[src/rtl/dvi_video_timing.sv]
// Raster timing generator for a DVI transmitter: frame/line counters, sync decode,
// a two-stage aligned pipeline and built-in test patterns, all on the pixel clock.
module dvi_video_timing #(
   parameter int H_ACTIVE = 640,
   parameter int H_FP     = 16,
   parameter int H_SYNC   = 96,
   parameter int H_BP     = 48,
   parameter int V_ACTIVE = 480,
   parameter int V_FP     = 10,
   parameter int V_SYNC   = 2,
   parameter int V_BP     = 33,
   parameter bit HS_POL   = 1'b0,
   parameter bit VS_POL   = 1'b0
) (
   input  logic        CLK,
   input  logic        RESET,
   input  logic        ENABLE,
   input  logic [1:0]  PAT_SEL,
   input  logic [7:0]  PIX_RED,
   input  logic [7:0]  PIX_GRN,
   input  logic [7:0]  PIX_BLU,
   output logic        PIX_REQ,
   output logic [11:0] PIX_X,
   output logic [11:0] PIX_Y,
   output logic [7:0]  TX_RED,
   output logic [7:0]  TX_GRN,
   output logic [7:0]  TX_BLU,
   output logic        TX_HS,
   output logic        TX_VS,
   output logic        TX_DE,
   output logic        FRAME_START,
   output logic        LINE_START
);

   localparam int H_TOTAL = H_ACTIVE + H_FP + H_SYNC + H_BP;
   localparam int V_TOTAL = V_ACTIVE + V_FP + V_SYNC + V_BP;
   localparam logic [11:0] H_LAST = 12'(H_TOTAL - 1);
   localparam logic [11:0] V_LAST = 12'(V_TOTAL - 1);
   localparam logic [11:0] H_ACT  = 12'(H_ACTIVE);
   localparam logic [11:0] V_ACT  = 12'(V_ACTIVE);
   localparam logic [11:0] HS_BEG = 12'(H_ACTIVE + H_FP);
   localparam logic [11:0] HS_END = 12'(H_ACTIVE + H_FP + H_SYNC);
   localparam logic [11:0] VS_BEG = 12'(V_ACTIVE + V_FP);
   localparam logic [11:0] VS_END = 12'(V_ACTIVE + V_FP + V_SYNC);
   localparam int PIPE_DEPTH = 2;

   typedef enum logic {ST_IDLE, ST_RUN} state_t;

   // Everything a pixel needs to reach the transmitter in step with its position.
   typedef struct packed {
      logic        de;
      logic        hs;
      logic        vs;
      logic        fs;
      logic        ls;
      logic [1:0]  pat;
      logic [11:0] x;
      logic [3:0]  y_lo;
   } pipe_t;

   state_t      state_reg, state_next;
   logic [11:0] h_cnt_reg, h_cnt_next;
   logic [11:0] v_cnt_reg, v_cnt_next;
   logic        run_next;
   logic        active_next;
   pipe_t       stage_next;
   pipe_t       pipe_reg [PIPE_DEPTH];
   pipe_t       pipe_last;
   logic        pix_req_reg;
   logic [11:0] pix_x_reg;
   logic [11:0] pix_y_reg;

   logic [2:0]       bar;
   logic [2:0][7:0]  pat_rgb;
   logic [2:0][7:0]  pix_rgb;
   logic [2:0][7:0]  tx_rgb;
   logic [2:0][7:0]  tx_rgb_reg;
   logic [1:0]       tx_pat_reg;
   logic             tx_de_reg;
   logic             tx_hs_reg;
   logic             tx_vs_reg;
   logic             tx_fs_reg;
   logic             tx_ls_reg;

   // ENABLE is only consulted when idle or at the last clock of a frame.
   always_comb begin
      state_next = state_reg;
      h_cnt_next = h_cnt_reg;
      v_cnt_next = v_cnt_reg;
      case (state_reg)
         ST_IDLE: begin
            h_cnt_next = '0;
            v_cnt_next = '0;
            if (ENABLE) state_next = ST_RUN;
         end
         default: begin
            if (h_cnt_reg == H_LAST) begin
               h_cnt_next = '0;
               if (v_cnt_reg == V_LAST) begin
                  v_cnt_next = '0;
                  if (!ENABLE) state_next = ST_IDLE;
               end else begin
                  v_cnt_next = v_cnt_reg + 12'd1;
               end
            end else begin
               h_cnt_next = h_cnt_reg + 12'd1;
            end
         end
      endcase
   end

   always_comb begin
      run_next    = (state_next == ST_RUN);
      active_next = run_next && (h_cnt_next < H_ACT) && (v_cnt_next < V_ACT);
      stage_next.de   = active_next;
      stage_next.hs   = run_next && (h_cnt_next >= HS_BEG) && (h_cnt_next < HS_END);
      stage_next.vs   = run_next && (v_cnt_next >= VS_BEG) && (v_cnt_next < VS_END);
      stage_next.fs   = run_next && (h_cnt_next == 12'd0) && (v_cnt_next == 12'd0);
      stage_next.ls   = run_next && (h_cnt_next == 12'd0);
      stage_next.pat  = PAT_SEL;
      stage_next.x    = active_next ? h_cnt_next : 12'd0;
      stage_next.y_lo = active_next ? v_cnt_next[3:0] : 4'd0;
   end

   assign pipe_last = pipe_reg[PIPE_DEPTH-1];

   // Pattern colour for the pixel leaving the last stage; channel index 0/1/2 = R/G/B.
   always_comb begin
      bar     = 3'((int'(pipe_last.x) * 8) / H_ACTIVE);
      pat_rgb = '0;
      case (pipe_last.pat)
         2'd1: pat_rgb = {{8{~bar[0]}}, {8{~bar[2]}}, {8{~bar[1]}}};
         2'd2: begin
            if ((pipe_last.x[3:0] == 4'd0) || (pipe_last.y_lo == 4'd0))
               pat_rgb = {3{8'hFF}};
         end
         2'd3: pat_rgb = {3{8'h80}};
         default: pat_rgb = '0;
      endcase
   end

   always_ff @(posedge CLK) begin
      if (RESET) begin
         state_reg   <= ST_IDLE;
         h_cnt_reg   <= '0;
         v_cnt_reg   <= '0;
         pix_req_reg <= 1'b0;
         pix_x_reg   <= '0;
         pix_y_reg   <= '0;
         for (int i = 0; i < PIPE_DEPTH; i++) pipe_reg[i] <= '0;
         tx_de_reg   <= 1'b0;
         tx_hs_reg   <= ~HS_POL;
         tx_vs_reg   <= ~VS_POL;
         tx_fs_reg   <= 1'b0;
         tx_ls_reg   <= 1'b0;
         tx_pat_reg  <= 2'd0;
         tx_rgb_reg  <= '0;
      end else begin
         state_reg   <= state_next;
         h_cnt_reg   <= h_cnt_next;
         v_cnt_reg   <= v_cnt_next;
         pix_req_reg <= active_next;
         pix_x_reg   <= active_next ? h_cnt_next : 12'd0;
         pix_y_reg   <= active_next ? v_cnt_next : 12'd0;
         pipe_reg[0] <= stage_next;
         for (int i = 1; i < PIPE_DEPTH; i++) pipe_reg[i] <= pipe_reg[i-1];
         tx_de_reg   <= pipe_last.de;
         tx_hs_reg   <= pipe_last.hs ? HS_POL : ~HS_POL;
         tx_vs_reg   <= pipe_last.vs ? VS_POL : ~VS_POL;
         tx_fs_reg   <= pipe_last.fs;
         tx_ls_reg   <= pipe_last.ls;
         tx_pat_reg  <= pipe_last.pat;
         tx_rgb_reg  <= pipe_last.de ? pat_rgb : '0;
      end
   end

   // External pixels arrive in the same clock as their TX_DE, so source 0 bypasses the colour register.
   assign pix_rgb = {PIX_BLU, PIX_GRN, PIX_RED};

   genvar gi;
   generate
      for (gi = 0; gi < 3; gi++) begin : g_chan
         assign tx_rgb[gi] = !tx_de_reg ? 8'h00 :
                             (tx_pat_reg == 2'd0) ? pix_rgb[gi] : tx_rgb_reg[gi];
      end
   endgenerate

   assign PIX_REQ     = pix_req_reg;
   assign PIX_X       = pix_x_reg;
   assign PIX_Y       = pix_y_reg;
   assign TX_RED      = tx_rgb[0];
   assign TX_GRN      = tx_rgb[1];
   assign TX_BLU      = tx_rgb[2];
   assign TX_HS       = tx_hs_reg;
   assign TX_VS       = tx_vs_reg;
   assign TX_DE       = tx_de_reg;
   assign FRAME_START = tx_fs_reg;
   assign LINE_START  = tx_ls_reg;

endmodule

[config.mk]
export PLATFORM = asap7
export DESIGN_NAME = dvi_video_timing
export DESIGN_NICKNAME = d
export VERILOG_FILES = /design/src/rtl/dvi_video_timing.sv
export SDC_FILE = /design/constraint.sdc
export NUM_CORES = 1
export LEC_CHECK = 0
export ABC_AREA = 0
export BUFFER_PORTS_ARGS = -buffer_cell BUFx3_ASAP7_75t_R
export CORE_ASPECT_RATIO = 0.75
export CORE_MARGIN = 1.5
export CORE_UTILIZATION = 55
export CORNER = TC
export CTS_BUF_LIST = BUFx16f_ASAP7_75t_R
export CTS_CLUSTER_DIAMETER = 25
export DETAILED_ROUTE_END_ITERATION = 10
export PLACE_DENSITY = 0.76
export SLEW_MARGIN = 30
export SYNTH_ARGS = -nofsm -noshare
export SYNTH_HDL_FRONTEND = slang
export SYNTH_SLANG_ARGS = --single-unit
[constraint.sdc]
# times in ps, capacitances in fF
create_clock -name CLK -period 770 [get_ports CLK]
set_clock_uncertainty 10 [all_clocks]
set_input_delay 115.5 -clock CLK [delete_from_list [all_inputs] [get_ports CLK]]
set_output_delay 115.5 -clock CLK [all_outputs]
set_load 1 [all_outputs]
[asap7_excerpts/config.mk]
# Excerpt of asap7/config.mk
# A value set with ?= is a default, which the design's own settings replace.
export DONT_USE_CELLS          = *x1p*_ASAP7* *xp*_ASAP7*
export DONT_USE_CELLS          += SDF* ICG*
export IO_PLACER_H             ?= M4
export IO_PLACER_V             ?= M5
export MIN_ROUTING_LAYER       ?= M2
export MIN_CLK_ROUTING_LAYER   ?= M4
export MAX_ROUTING_LAYER       ?= M7
[asap7_excerpts/tech.lef]
# Excerpt of asap7/lef/asap7_tech_1x_201209.lef
LAYER M1
  TYPE ROUTING ;
  DIRECTION VERTICAL ;
  PITCH 0.036 ;
  WIDTH 0.018 ;
END M1
LAYER M2
  TYPE ROUTING ;
  DIRECTION HORIZONTAL ;
  WIDTH 0.018 ;
  PITCH 0.045 0.036 ;
END M2
LAYER M3
  TYPE ROUTING ;
  DIRECTION VERTICAL ;
  PITCH 0.036 ;
  WIDTH 0.018 ;
END M3
LAYER M4
  TYPE ROUTING ;
  DIRECTION HORIZONTAL ;
  PITCH 0.048 ;
  WIDTH 0.024 ;
END M4
LAYER M5
  TYPE ROUTING ;
  DIRECTION VERTICAL ;
  PITCH 0.048 ;
  WIDTH 0.024 ;
END M5
LAYER M6
  TYPE ROUTING ;
  DIRECTION HORIZONTAL ;
  PITCH 0.064 ;
  WIDTH 0.032 ;
END M6
LAYER M7
  TYPE ROUTING ;
  DIRECTION VERTICAL ;
  PITCH 0.064 ;
  WIDTH 0.032 ;
  TYPE ROUTING ;
  DIRECTION VERTICAL ;
END M7
# Excerpt of asap7/lef/asap7sc7p5t_28_R_1x_220121a.lef
SITE asap7sc7p5t
  CLASS CORE ;
  SIZE 0.054 BY 0.270 ;
END asap7sc7p5t
[asap7_excerpts/setRC.tcl]
# Excerpt of asap7/setRC.tcl
# Resistance in kohm and capacitance in fF, per um of wire. Final timing uses extracted values instead.
set_layer_rc -layer M2 -resistance 4.62311E-02 -capacitance 1.84542E-01
set_layer_rc -layer M3 -resistance 3.63251E-02 -capacitance 1.53955E-01
set_layer_rc -layer M4 -resistance 2.03083E-02 -capacitance 1.89434E-01
set_layer_rc -layer M5 -resistance 1.93005E-02 -capacitance 1.71593E-01
set_layer_rc -layer M6 -resistance 1.18619E-02 -capacitance 1.76146E-01
set_layer_rc -layer M7 -resistance 1.25311E-02 -capacitance 1.47030E-01
set_wire_rc -signal -resistance 3.23151E-02 -capacitance 1.73323E-01
set_wire_rc -clock -resistance 5.13971E-02 -capacitance 1.44549E-01
[asap7_excerpts/cells.lib]
/* Excerpt of the cell library that the flow read, with its values unchanged. Cells: for some kinds
   of gate, the type with the most total area after synthesis (run 1). It also covers part of the
   worst setup path after layout (run 1). Delay tables are given for some arcs of that path. Further
   tables are examples, with their first few index points only. Units and nominal conditions, the
   same in each file, are given once. Other cells, attributes and tables are omitted. */
/* asap7/lib/NLDM/asap7sc7p5t_AO_RVT_TT_nldm_211120.lib.gz */
library (asap7sc7p5t_AO_RVT_TT_nldm_211120) {
  delay_model : table_lookup;
  capacitive_load_unit (1,ff);
  leakage_power_unit : "1pW";
  time_unit : "1ps";
  voltage_unit : "1V";
  nom_temperature : 25;
  nom_voltage : 0.7;
  operating_conditions (PVT_0P7V_25C) {
    process : 1;
    temperature : 25;
    voltage : 0.7;
  }
  cell (AO21x1_ASAP7_75t_R) {
    area : 0.08748;
    leakage_power () {
      value : 121.333;
    }
    pin (Y) {
      direction : output;
      function : "(A1 * A2) + (B)";
      max_capacitance : 46.08;
    }
    pin (A1) {
      direction : input;
      capacitance : 0.556025;
    }
    pin (A2) {
      direction : input;
      capacitance : 0.57002;
    }
    pin (B) {
      direction : input;
      capacitance : 0.570737;
    }
  }
}
/* asap7/lib/NLDM/asap7sc7p5t_INVBUF_RVT_TT_nldm_220122.lib.gz */
library (asap7sc7p5t_INVBUF_RVT_TT_nldm_211120) {
  cell (INVx1_ASAP7_75t_R) {
    area : 0.04374;
    leakage_power () {
      value : 51.1588;
    }
    pin (Y) {
      direction : output;
      function : "!A";
      max_capacitance : 46.08;
    }
    pin (A) {
      direction : input;
      capacitance : 0.619928;
    }
  }
}
/* asap7/lib/NLDM/asap7sc7p5t_SEQ_RVT_TT_nldm_220123.lib */
library (asap7sc7p5t_SEQ_RVT_TT_nldm_220123) {
  power_lut_template (passive_power_template_7x1) {
    variable_1 : input_transition_time;
  }
  cell (DFFHQNx1_ASAP7_75t_R) {
    area : 0.2916;
    leakage_power () {
      value : 229.737;
    }
    pin (QN) {
      direction : output;
      function : "IQN";
      max_capacitance : 46.08;
    }
    pin (CLK) {
      direction : input;
      capacitance : 0.474736;
      internal_power () {
        when : "(!D * !QN)";
        fall_power (passive_power_template_7x1) {
          index_1 ("5, 10, 20");
          values ( \
            "0.573837, 0.570405, 0.564506" \
          );
        }
      }
    }
    pin (D) {
      direction : input;
      capacitance : 0.558822;
    }
    ff (IQN,IQNN) {
      clocked_on : "CLK";
      next_state : "!D";
    }
  }
}
/* asap7/lib/NLDM/asap7sc7p5t_SIMPLE_RVT_TT_nldm_211120.lib.gz */
library (asap7sc7p5t_SIMPLE_RVT_TT_nldm_211120) {
  lu_table_template (delay_template_7x7_x1) {
    variable_1 : input_net_transition;
    variable_2 : total_output_net_capacitance;
  }
  power_lut_template (power_template_7x7_x1) {
    variable_1 : input_transition_time;
    variable_2 : total_output_net_capacitance;
  }
  cell (AND2x2_ASAP7_75t_R) {
    area : 0.08748;
    leakage_power () {
      value : 149.786;
    }
    pin (Y) {
      direction : output;
      function : "(A * B)";
      max_capacitance : 92.16;
      internal_power () {
        related_pin : "B";
        rise_power (power_template_7x7_x1) {
          index_1 ("5, 10, 20");
          index_2 ("1.44, 2.88");
          values ( \
            "0.175097, 0.183024", \
            "0.171715, 0.179555", \
            "0.165623, 0.170173" \
          );
        }
      }
    }
    pin (A) {
      direction : input;
      capacitance : 0.483326;
    }
    pin (B) {
      direction : input;
      capacitance : 0.526322;
    }
  }
  cell (NAND3x1_ASAP7_75t_R) {
    area : 0.16038;
    pin (Y) {
      direction : output;
      function : "(!A) + (!B) + (!C)";
      max_capacitance : 46.08;
      timing () {
        related_pin : "A";
        timing_sense : negative_unate;
        timing_type : combinational;
        cell_rise (delay_template_7x7_x1) {
          index_1 ("5, 10, 20, 40, 80, 160, 320");
          index_2 ("0.72, 1.44, 2.88, 5.76, 11.52, 23.04, 46.08");
          values ( \
            "9.71966, 12.912, 18.8652, 30.5001, 53.3119, 98.8595, 189.72", \
            "11.3583, 14.5689, 20.5383, 32.164, 55.0743, 100.603, 191.537", \
            "14.7133, 18.0417, 23.9237, 35.6687, 58.6012, 104.261, 195.142", \
            "19.5648, 24.0707, 31.2752, 42.906, 65.9822, 111.641, 202.353", \
            "26.5567, 32.7135, 42.4809, 57.1738, 81.1488, 126.105, 217.32", \
            "37.1159, 45.3909, 58.5854, 78.8915, 109.682, 156.915, 247.111", \
            "53.4561, 64.2984, 82.1594, 109.106, 151.982, 214.241, 308.337" \
          );
        }
      }
    }
    pin (A) {
      direction : input;
      capacitance : 1.29358;
    }
    pin (B) {
      direction : input;
      capacitance : 1.26033;
    }
    pin (C) {
      direction : input;
      capacitance : 1.208;
    }
  }
  cell (NOR2x1_ASAP7_75t_R) {
    area : 0.08748;
    leakage_power () {
      value : 82.0628;
    }
    pin (Y) {
      direction : output;
      function : "(!A * !B)";
      max_capacitance : 46.08;
    }
    pin (A) {
      direction : input;
      capacitance : 1.00136;
    }
    pin (B) {
      direction : input;
      capacitance : 1.01718;
    }
  }
  cell (OR5x1_ASAP7_75t_R) {
    area : 0.11664;
    pin (Y) {
      direction : output;
      function : "(A) + (B) + (C) + (D) + (E)";
      max_capacitance : 46.08;
      timing () {
        related_pin : "A";
        timing_sense : positive_unate;
        timing_type : combinational;
        cell_fall (delay_template_7x7_x1) {
          index_1 ("5, 10, 20, 40, 80, 160, 320");
          index_2 ("0.72, 1.44, 2.88, 5.76, 11.52, 23.04, 46.08");
          values ( \
            "36.8071, 41.353, 48.6272, 60.4878, 81.0012, 119.188, 194.038", \
            "37.5952, 42.1319, 49.4016, 61.2732, 81.7868, 119.969, 194.811", \
            "39.6662, 44.2094, 51.4692, 63.3391, 83.8925, 122.037, 196.901", \
            "45.0645, 49.4377, 56.6735, 68.7139, 89.2753, 127.391, 202.287", \
            "54.0777, 58.7202, 66.1094, 78.1715, 98.5103, 136.784, 211.576", \
            "67.3983, 72.0429, 79.4528, 91.5553, 112.456, 150.986, 225.877", \
            "86.2569, 91.3005, 98.9752, 111.239, 132.192, 170.899, 246.521" \
          );
        }
      }
    }
    pin (A) {
      direction : input;
      capacitance : 0.516661;
    }
    pin (B) {
      direction : input;
      capacitance : 0.469667;
    }
    pin (C) {
      direction : input;
      capacitance : 0.468006;
    }
    pin (D) {
      direction : input;
      capacitance : 0.468636;
    }
    pin (E) {
      direction : input;
      capacitance : 0.505944;
    }
  }
}
### Word-level counts from Yosys, hierarchy flattened

Memory sizes are Yosys's and may differ from the RTL's.
Cells that the tools add are included.

* add/sub/neg operators: 2
* reduce and logical (&&, ||, !) cells: 16
* mux-type cells: 26
* magnitude comparators: 6
* divide/modulo/power cells: 1
* bitwise gates (word level): 7
* equal/unequal tests: 5

Operators with widths (number)
* 12-bit 2-to-1 mux: 6
* 24-bit one-hot mux with 3 select lines: 1
* 8-bit 2-to-1 mux: 6
* 23-bit 2-to-1 mux: 2
* 16-bit by 11-bit divider with 32-bit output, second input constant: 1
* 12-bit by 1-bit adder with 12-bit output, second input constant: 2
* 12-bit by 10-bit equality test with 1-bit output, second input constant: 2
* 12-bit zero test: 2
* 12-bit by 10-bit less-than comparator with 1-bit output, second input constant: 2
* 12-bit by 9-bit less-than comparator with 1-bit output, second input constant: 2
* 24-bit 2-to-1 mux: 1
* 12-bit by 10-bit greater-or-equal comparator with 1-bit output, second input constant: 1
* 12-bit by 9-bit greater-or-equal comparator with 1-bit output, second input constant: 1
* 1-bit 2-to-1 mux: 9
* 1-bit logical AND: 8
* 4-bit zero test: 2
* 1-bit NOT: 5
* 2-bit equality test, second input constant: 2
* 4-bit 2-to-1 mux: 1
* 2-bit OR reduction: 2
* 2-bit by 1-bit equality test with 1-bit output, second input constant: 1
* 2-bit zero test: 1
* 1-bit OR: 2
* 1-bit logical OR: 1

* memories kept: 1
* logic and storage cells: 79
* memory bits (writable): 46
* output and inout port bits: 54
* input bits: 29
* register bits: 81

Memory list
* pipe_reg: words 2, width 23, read ports 2, clocked after memory_dff 0, wr ports 2, RTL line 67 `pipe_t pipe_reg [PIPE_DEPTH];`

### Depth between registers and ports, before layout

Gate-level depths: netlist (run 1).

* depth in word-level cells: 8
* mapped depth: 10
* depth with buffers taken out: 7

### Worst setup path after synthesis (run 1)

No wires, ideal clock.

* kind: reg-to-reg
* from: reg h_cnt_reg[0]
* to: reg pix_x_reg[9], in the netlist PIX_X[9]
* library setup time: 20.5 ps
* buffers on the path: 3
* setup slack: 356.8 ps
* data required time: 739.5 ps
* data arrival time: 382.7 ps
* period minus slack after synthesis: 413.2 ps
* cell stages (with the launch flop): 11
* cells stage by stage: DFFHQNx1 > OR5x1 > BUFx6f > OR4x1 > BUFx6f > OR4x1 > OA21x2 > OAI21x1 > AND4x2 > BUFx6f > AND4x2

* longest elaborated chain between the ends: 7
* elaborated cells between the ends (all ways): 13
* classes of those cells: add/sub: 1; order compare: 2; eq/ne: 1; mux: 7; reduce/logical: 2

Ends and longest elaborated chain
* from (decl): RTL line 62 `logic [11:0] h_cnt_reg, h_cnt_next;`
* from (signal assigned): RTL line 160 `h_cnt_reg <= h_cnt_next;`
* 12-bit by 1-bit adder with 12-bit output or 12-bit by 10-bit equality test with 1-bit output (tied branches): RTL line 106, 97
* 12-bit 2-to-1 mux: RTL line 97 `if (h_cnt_reg == H_LAST) begin`
* 12-bit 2-to-1 mux: RTL line 90 `case (state_reg)`
* 12-bit by 10-bit less-than comparator with 1-bit output: RTL line 114 `active_next = run_next && (h_cnt_next < H_ACT) && (v_cnt_next < V_ACT);`
* 1-bit logical AND (2 in a row): RTL line 114
* 12-bit 2-to-1 mux (*)
* to (signal assigned): RTL line 163 `pix_x_reg <= active_next ? h_cnt_next : 12'd0;`
* to (decl): RTL line 70 `logic [11:0] pix_x_reg;`

Every way passes the cells marked *; elsewhere a longest branch is shown, timed or not.
A chain may end at the register's enable or synchronous reset.

### Worst setup path in the final report (run 1)

* from: reg h_cnt_reg[0]
* to: reg pix_x_reg[3], in the netlist PIX_X[3]

The elaborated chain is that of the path after synthesis.

### Use of the excerpt's cells after synthesis (run 1)

Instances and area
* DFFHQNx1: number 92, area of all instances 26.827 sq um
* AND2x2: number 48, area of all instances 4.199 sq um
* NOR2x1: number 45, area of all instances 3.937 sq um
* INVx1: number 62, area of all instances 2.712 sq um
* AO21x1: number 30, area of all instances 2.624 sq um
* OR5x1: number 6, area of all instances 0.700 sq um
* NAND3x1: number 3, area of all instances 0.481 sq um
* types not in the excerpt (26): number 211, area of all instances 21.506 sq um
* all cells: number 497, area of all instances 62.986 sq um

### Worst setup path after layout (run 1), arc by arc

With extracted wires. A load is pins plus wire; the timer also models wire resistance, so a delay can differ from the table's value at that load.

* kind: reg-to-reg
* launch clock arrival: 48.6 ps

Arcs
* DFFHQNx1: arc CLK to QN, edges rise to fall, input wire delay 0.0 ps, slew at the input 13.2 ps, fanout 6, load capacitance 4.25 fF, arc delay 67.5 ps
* OR5x1: arc A to Y, edges fall to fall, input wire delay 0.3 ps, slew at the input 45.5 ps, fanout 10, load capacitance 7.63 fF, arc delay 76.3 ps
* OR4x1: arc A to Y, edges fall to fall, input wire delay 0.9 ps, slew at the input 65.8 ps, fanout 12, load capacitance 9.56 fF, arc delay 80.4 ps
* OR4x1: arc B to Y, edges fall to fall, input wire delay 1.1 ps, slew at the input 78.3 ps, fanout 3, load capacitance 2.44 fF, arc delay 58.0 ps
* XOR2x2: arc B to Y, edges fall to fall, input wire delay 0.2 ps, slew at the input 27.8 ps, fanout 5, load capacitance 4.51 fF, arc delay 38.9 ps
* NAND3x1: arc A to Y, edges fall to rise, input wire delay 0.5 ps, slew at the input 23.5 ps, fanout 1, load capacitance 0.62 fF, arc delay 15.0 ps
* AND4x2: arc B to Y, edges rise to rise, input wire delay 0.0 ps, slew at the input 19.4 ps, fanout 20, load capacitance 15.14 fF, arc delay 69.5 ps
* AND4x2: arc D to Y, edges rise to rise, input wire delay 1.9 ps, slew at the input 78.8 ps, fanout 1, load capacitance 0.66 fF, arc delay 42.7 ps

* data arrival time: 501.9 ps
* data required time: 793.4 ps
* setup slack: 291.5 ps

==> results.md, run 1 <==
- Status: finished, final reports clean
- Final Hold Violating Endpoints: 0
- Post-DP HPWL: 852.7 um
- Setup bufs post-CTS: 0
- Grt ovf: 0
- Initial drt markers: 51
- Pwr Total: 0.0003300 W
- Share of layout cells above drive strength 1: 0.3672
- FF-to-FF setup slack: 292 ps
- Sum Neg Setup Slack: 0 ps
- H-Tree Depth: 3
- Pwr Density: 4478 nW/um^2
- Total number of vias: 4152
- CP bufs+invs: 0
- Number of cells on the critical path: 7
- Clock sinks: 92
- Fmax: 2.090 GHz
- Row cnt: 33
- Crit path kind: reg -> reg
- Worst rel slew slack: 0.4895
- Warnings, synthesis: 1
- Crit Path Max Fanout: 20
- Core area: 109.7 sq um
- Die Y: 12.27 um
- Leak Pwr: 73.58 nW
- Register clock-pin slew on the reported worst setup and hold paths: 13 ps
- Worst EP required: 793 ps
- Period minus WS final: 478.5 ps
- Drt total wl: 1116 um
- Final instance area: 73.69 sq um
- CTS root buf: BUFx16f
- Die area: 188.4 sq um
- Total track usage: 0.07169
- Ant. Diodes: 0
- CTS tree: done
- Critical R2R Launch: h_cnt_reg[0]
- Drt first pass iters: 2
- Worst Reg-to-Reg Cells: 7
- Die width: 15.36 um
- GP Congestion: 0.5884
- Crit path max-delay family: simple AND/OR/NAND/NOR gates
- CP max-delay cell: OR4x1
- Post-layout nets: 585
- Vias/cell: 6.622
- Hold slack: 36.23 ps
- Final antenna-violating net count: 0
- RR Endpoint: PIX_X[3]
- Peak supply drop: 1.760 mV
- Vias in the first global route: 3688
- Number of port buffers: 82
- Layout area overhead: 16.99%
- Tcrit/Tclk final: 0.6214
- First-pass GRT wire length: 1755 um
- Sequential share of the synthesized area: 0.4259
- CP peak stage delay: 80 ps
- Kind of start point of the critical path: flop
- Critical Path AT: 502 ps
- Crit path cell chain: OR5x1 -> OR4x1 -> OR4x1 -> XOR2x2 -> NAND3x1 -> AND4x2 -> AND4x2
- Worst-Skew Late Latency: 49 ps
- Core Util, Final: 0.6717
- Max clock buf depth: 2
- Max-slew violations: 0
- Routed WL per cell: 1.780 um
- Cts hold-fix bufs: 0
- Worst min path class: reg -> reg
- Synthesized flop and latch total: 92
- Least-Margin Pin Slew: 163.4 ps
- Final setup vio count: 0
- Setup crit end kind: flop
- Share of the synthesized area in the top cell type: 0.4259
- Synth area leaders: DFFHQNx1, AND2x2, NOR2x1
- DP Area: 69.20 sq um
- CTS resizes: 0
- # DRC: 0
- Syn_area_per_cell: 0.1267 sq um
- Synthesized cell area: 62.99 sq um
- Largest net degree at the start of global routing: 42
- Initial Util: 0.5742
- Yosys top cell by area: DFFHQNx1
- Max reg flops: 31
- Crit path capture: PIX_X[3]
- CTS Buf Count: 9
- I/O pin count: 83
- Post-synthesis cell count: 497
- Post-synth cell types: 33
- Crit path from: h_cnt_reg[0]
- RSZ-0062 raised after global routing: false
- Max Cap Viol: 0
-- worst reg2reg max path: cells and delay by family, from the launching register on --
family                    cells  stage delay (ps)
xor gates and xnor gates      1               39
DFF                           1               68
and+or+nand+nor               6              347
-- layout by cell type, fill, tap and decap left out, types with 11 or more instances in the layout --
master / synthesis / layout
AO21x1: 30 / 30
NOR2x1: 45 / 45
BUFx16f: 0 / 11
OA211x2: 11 / 11
OR3x1: 27 / 27
NAND2x1: 21 / 21
DFFHQNx1: 92 / 92
AND3x1: 21 / 21
AND2x2: 48 / 48
INVx1: 62 / 62
OR4x1: 11 / 11
OA21x2: 14 / 14
BUFx3: 0 / 82
AND4x1: 11 / 11
-- synth_stat cells --
cell and n:
AO21x1 30, AO221x1 2, OR3x1 27, INVx1 62
MAJx2 1, AO22x1 3, TIELOx1 1, AND4x2 7
AO31x2 1, DFFHQNx1 92, BUFx6f 4, NOR3x1 1
OR4x1 11, OA211x2 11, OA221x2 1, XNOR2x2 6
AO32x1 1, BUFx2 34, AOI21x1 4, NAND3x1 3
OAI21x1 7, AND3x1 21, XOR2x2 9, OR2x2 10
NOR2x1 45, OA21x2 14, AND5x1 1, OR5x1 6
AOI221x1 1, AOI22x1 1, AND4x1 11, NAND2x1 21
AND2x2 48
-- power breakdown --
group | switching [W] | leakage [nW] | internal [W]
clock network | 0.0000617 | 6.30 | 0.000102
logic | 0.00000953 | 47.0 | 0.0000102
registers | 0.00000179 | 20.3 | 0.000144
total | 0.0000730 | 73.6 | 0.000257
-- routing by layer --
metal / vias up / track usage / wire length (um)
M7: - / 0 / 0
M6: 0 / 0 / 0
M5: 0 / 0.02015 / 24
M4: 32 / 0.02694 / 137
M3: 235 / 0.1196 / 451
M2: 2145 / 0.1864 / 502
M1: 1740 / - / -
-- per-stage QoR --
stage	instances	worst slack, ps
6_report	627	291.6
5_1_grt	627	279.2
4_1_cts	627	294.7
3_5_place_dp	611	294.1
3_3_place_gp	611	300.0
2_1_floorplan	501	356.8
-- final cells by class --
type                    instances  area [sq um]
well taps                      66         1.925
multi-input cells             304         30.34
tie cells                       5        0.2187
clock buffers                  11         3.528
fillers                       541         36.01
inverters                      62         2.712
flip-flops and latches         92         26.83
clock inverters                 5        0.9623
repair buffers                 82         7.173
-- worst min path at each step --
stage / startpoint / slack (ps) / endpoint / depth (start not counted)
after floorplan: pipe_reg[0][42] / 39 / FRAME_START / 1
after global placement: pipe_reg[0][18] / 39 / pipe_reg[0][41] / 1
after detailed placement: pipe_reg[0][21] / 39 / pipe_reg[0][44] / 1
after CTS: pipe_reg[0][16] / 37 / pipe_reg[0][39] / 1
after global routing: pipe_reg[0][21] / 37 / pipe_reg[0][44] / 1
final: pipe_reg[0][16] / 36 / pipe_reg[0][39] / 1
-- cells by family (layout without fill, tap and decap cells) --
family,count (synthesis),in the layout,synth area share
fa+ha+maj,1,1,0.002083
simple gates,212,212,0.3106
compound gates,76,76,0.1308
flops,92,92,0.4259
xor+xnor,15,15,0.03819
buf+inv,100,160,0.09167
other cells,1,5,0.0006944
Note: power is estimated with default switching activity, not from simulation.
==> run 2, diff against run 1 <==
--- a/config.mk
+++ b/config.mk
@@ -5,16 +5,16 @@
 export SDC_FILE = /design/constraint.sdc
 export NUM_CORES = 1
 export LEC_CHECK = 0
-export ABC_AREA = 0
+export ABC_AREA = 1
 export BUFFER_PORTS_ARGS = -buffer_cell BUFx3_ASAP7_75t_R
 export CORE_ASPECT_RATIO = 0.75
 export CORE_MARGIN = 1.5
-export CORE_UTILIZATION = 55
+export CORE_UTILIZATION = 51
 export CORNER = TC
 export CTS_BUF_LIST = BUFx16f_ASAP7_75t_R
 export CTS_CLUSTER_DIAMETER = 25
 export DETAILED_ROUTE_END_ITERATION = 10
-export PLACE_DENSITY = 0.76
+export PLACE_DENSITY = 0.74
 export SLEW_MARGIN = 30
 export SYNTH_ARGS = -nofsm -noshare
 export SYNTH_HDL_FRONTEND = slang
==> constraint.sdc (replaced) <==
# times in ps, capacitances in fF
create_clock -name CLK -period 420 [get_ports CLK]
set_clock_uncertainty 10 [all_clocks]
set_input_delay 63 -clock CLK [delete_from_list [all_inputs] [get_ports CLK]]
set_output_delay 63 -clock CLK [all_outputs]
set_load 1 [all_outputs]
==> results.md, run 2 <==
- Max reg flops: 31
- Kind of start point of the critical path: flop
- Top-count cell post-synth: DFFHQNx1
- Hold slack: 26.99 ps
- Register clock-pin slew on the reported worst setup and hold paths: 12 ps
- Worst rel slew slack: 0.5777
- Drt first pass iters: 3
- Total track usage: 0.06825
- Status: finished, final reports clean
- I/O pin count: 83
- Final Hold Violating Endpoints: 0
- Synthesized cell area: 64.34 sq um
- Initial Util: 0.5276
- Yosys top cell by area: DFFHQNx1
- Share of layout cells above drive strength 1: 0.3420
- Final instance area: 78.32 sq um
- Routed M4 length: 121 um
- CTS Buf Count: 9
- Syn_area_per_cell: 0.1230 sq um
- Max Cap Viol: 0
- Drt total wl: 1128 um
- Vias/cell: 6.020
- Max-slew violations: 0
- Core area: 122.0 sq um
- Clock sinks: 92
- RSZ-0062 raised after global routing: false
- First-pass GRT wire length: 1842 um
- Synthesized flop and latch total: 92
- Worst EP required: 450 ps
- Die area: 203.2 sq um
- Post-synth cell types: 29
- Critical Path AT: 440 ps
- Share of the synthesized area in the top cell type: 0.4169
- Asr flop ratio synth: 0
- Warnings, synthesis: 1
- Peak supply drop: 4.567 mV
- CTS tree: done
- Setup crit end kind: flop
- Layout area overhead: 21.73%
- GP Congestion: 0.5408
- H-Tree Depth: 3
- Grt ovf: 0
- Initial drt markers: 65
- Post-synthesis cell count: 523
- Row cnt: 35
- Fmax: 2.442 GHz
- Tcrit/Tclk final: 0.9750
- Least-Margin Pin Slew: 135.1 ps
- Worst-Skew Late Latency: 49 ps
- Total number of vias: 4136
- Ant. Diodes: 0
- Fill cells: 623
- Crit Path Max Fanout: 8
- Die width: 15.97 um
- DR top layer: M5
- DRT M2 WL: 516 um
- Routed WL per cell: 1.642 um
- # DRC: 0
- M3 routed WL: 468 um
- Final setup vio count: 0
- Ys flop type: DFFHQNx1
- Post-layout nets: 641
- Most frequent cells in the layout: BUFx3, DFFHQNx1, INVx1
- DP Area: 72.64 sq um
- Max clock buf depth: 2
- Die Y: 12.73 um
- Synth area leaders: DFFHQNx1, NOR2x1, AND2x2
- Largest net degree at the start of global routing: 26
- Leak Pwr: 75.88 nW
- Crit path kind: reg -> reg
- Vias in the first global route: 3871
- Number of port buffers: 82
- Sequential share of the synthesized area: 0.4169
- Synth cell count leaders: DFFHQNx1, INVx1, NOR2x1, AND2x2, AO21x1
- Final antenna-violating net count: 0
- CTS root buf: BUFx16f
- Sum Neg Setup Slack: 0 ps
- Post-DP HPWL: 889.2 um
- Pwr Density: 7831 nW/um^2
- Period minus WS final: 409.5 ps
- Worst min path class: in -> reg
- Commonest non-fill, non-tap cell in the layout: BUFx3
==> run 2: stage by stage <==
stage               worst slack, ps  std cells  utilization  power [W]
global route                 0.2375        687       0.6422  0.0006267
global placement              18.17        662       0.5956  0.0003249
finish                        10.51        687       0.6422  0.0006134
floorplan                     7.817        527            -  0.0003112
CTS                           4.273        678       0.6343  0.0006141
detailed placement            5.527        662       0.5956  0.0003257
==> run 2: worst paths after layout <==
kind                    from         endpoint  slack (ps)  depth (start not counted)
max             h_cnt_reg[0]         PIX_X[6]          11                         11
min               PAT_SEL[1]  pipe_reg[0][17]          27                          2
max reg2reg     h_cnt_reg[0]         PIX_X[6]          11                         11
min reg2reg  pipe_reg[0][16]  pipe_reg[0][39]          36                          1
==> run 2: report_power, final <==
group	switching [W]	total [W]	internal, W
sequential	0.00000273	0.000268	0.000265
combinational	0.0000282	0.0000531	0.0000248
clock	0.000118	0.000293	0.000174
==> run 2: layer usage <==
metal | global-route usage | vias up
M7 | 0 | -
M6 | 0 | 0
M5 | 0.01539 | 0
M4 | 0.02803 | 24
M3 | 0.1149 | 209
M2 | 0.1767 | 2132
M1 | - | 1771
==> run 2: layout make-up <==
class | count | area (sq um) | share of cell area
clock buffer | 10 | 3.208 | 0.04095
sequential | 92 | 26.86 | 0.3429
multi-input combinational | 307 | 31.10 | 0.3971
clock inverter | 6 | 1.516 | 0.01936
tie | 5 | 0.2187 | 0.002792
inverter | 94 | 4.257 | 0.05436
timing repair buffer | 103 | 9.127 | 0.1165
tap | 70 | 2.041 | 0.02606
==> run 2: logic make-up (layout without fill, tap and decap cells) <==
kind of cell    Yosys count  after routing  share of synthesized area
other cells               1              5                  0.0006798
xor+xnor                  7              7                    0.01745
buf+inv                 123            213                     0.1013
flops                    92             92                     0.4169
simple gates            222            222                     0.3354
compound gates           78             78                     0.1283
==> run 2: critical path: stages (launching register included) <==
cell and delay [ps]:
DFFHQNx1 63, NOR2x2 21, AND3x4 33, AND3x1 38
AND3x2 42, AO21x1 21, AND3x1 30, AND3x1 37
NOR3x1 23, NAND3x1 32, BUFx6f 34, NOR2x2 12
==> run 2: repair_timing <==
action,4_1_cts,5_1_grt
setup endpoints to repair,0,21
setup buffers,0,9
resized for setup,0,4
hold buffers,0,0
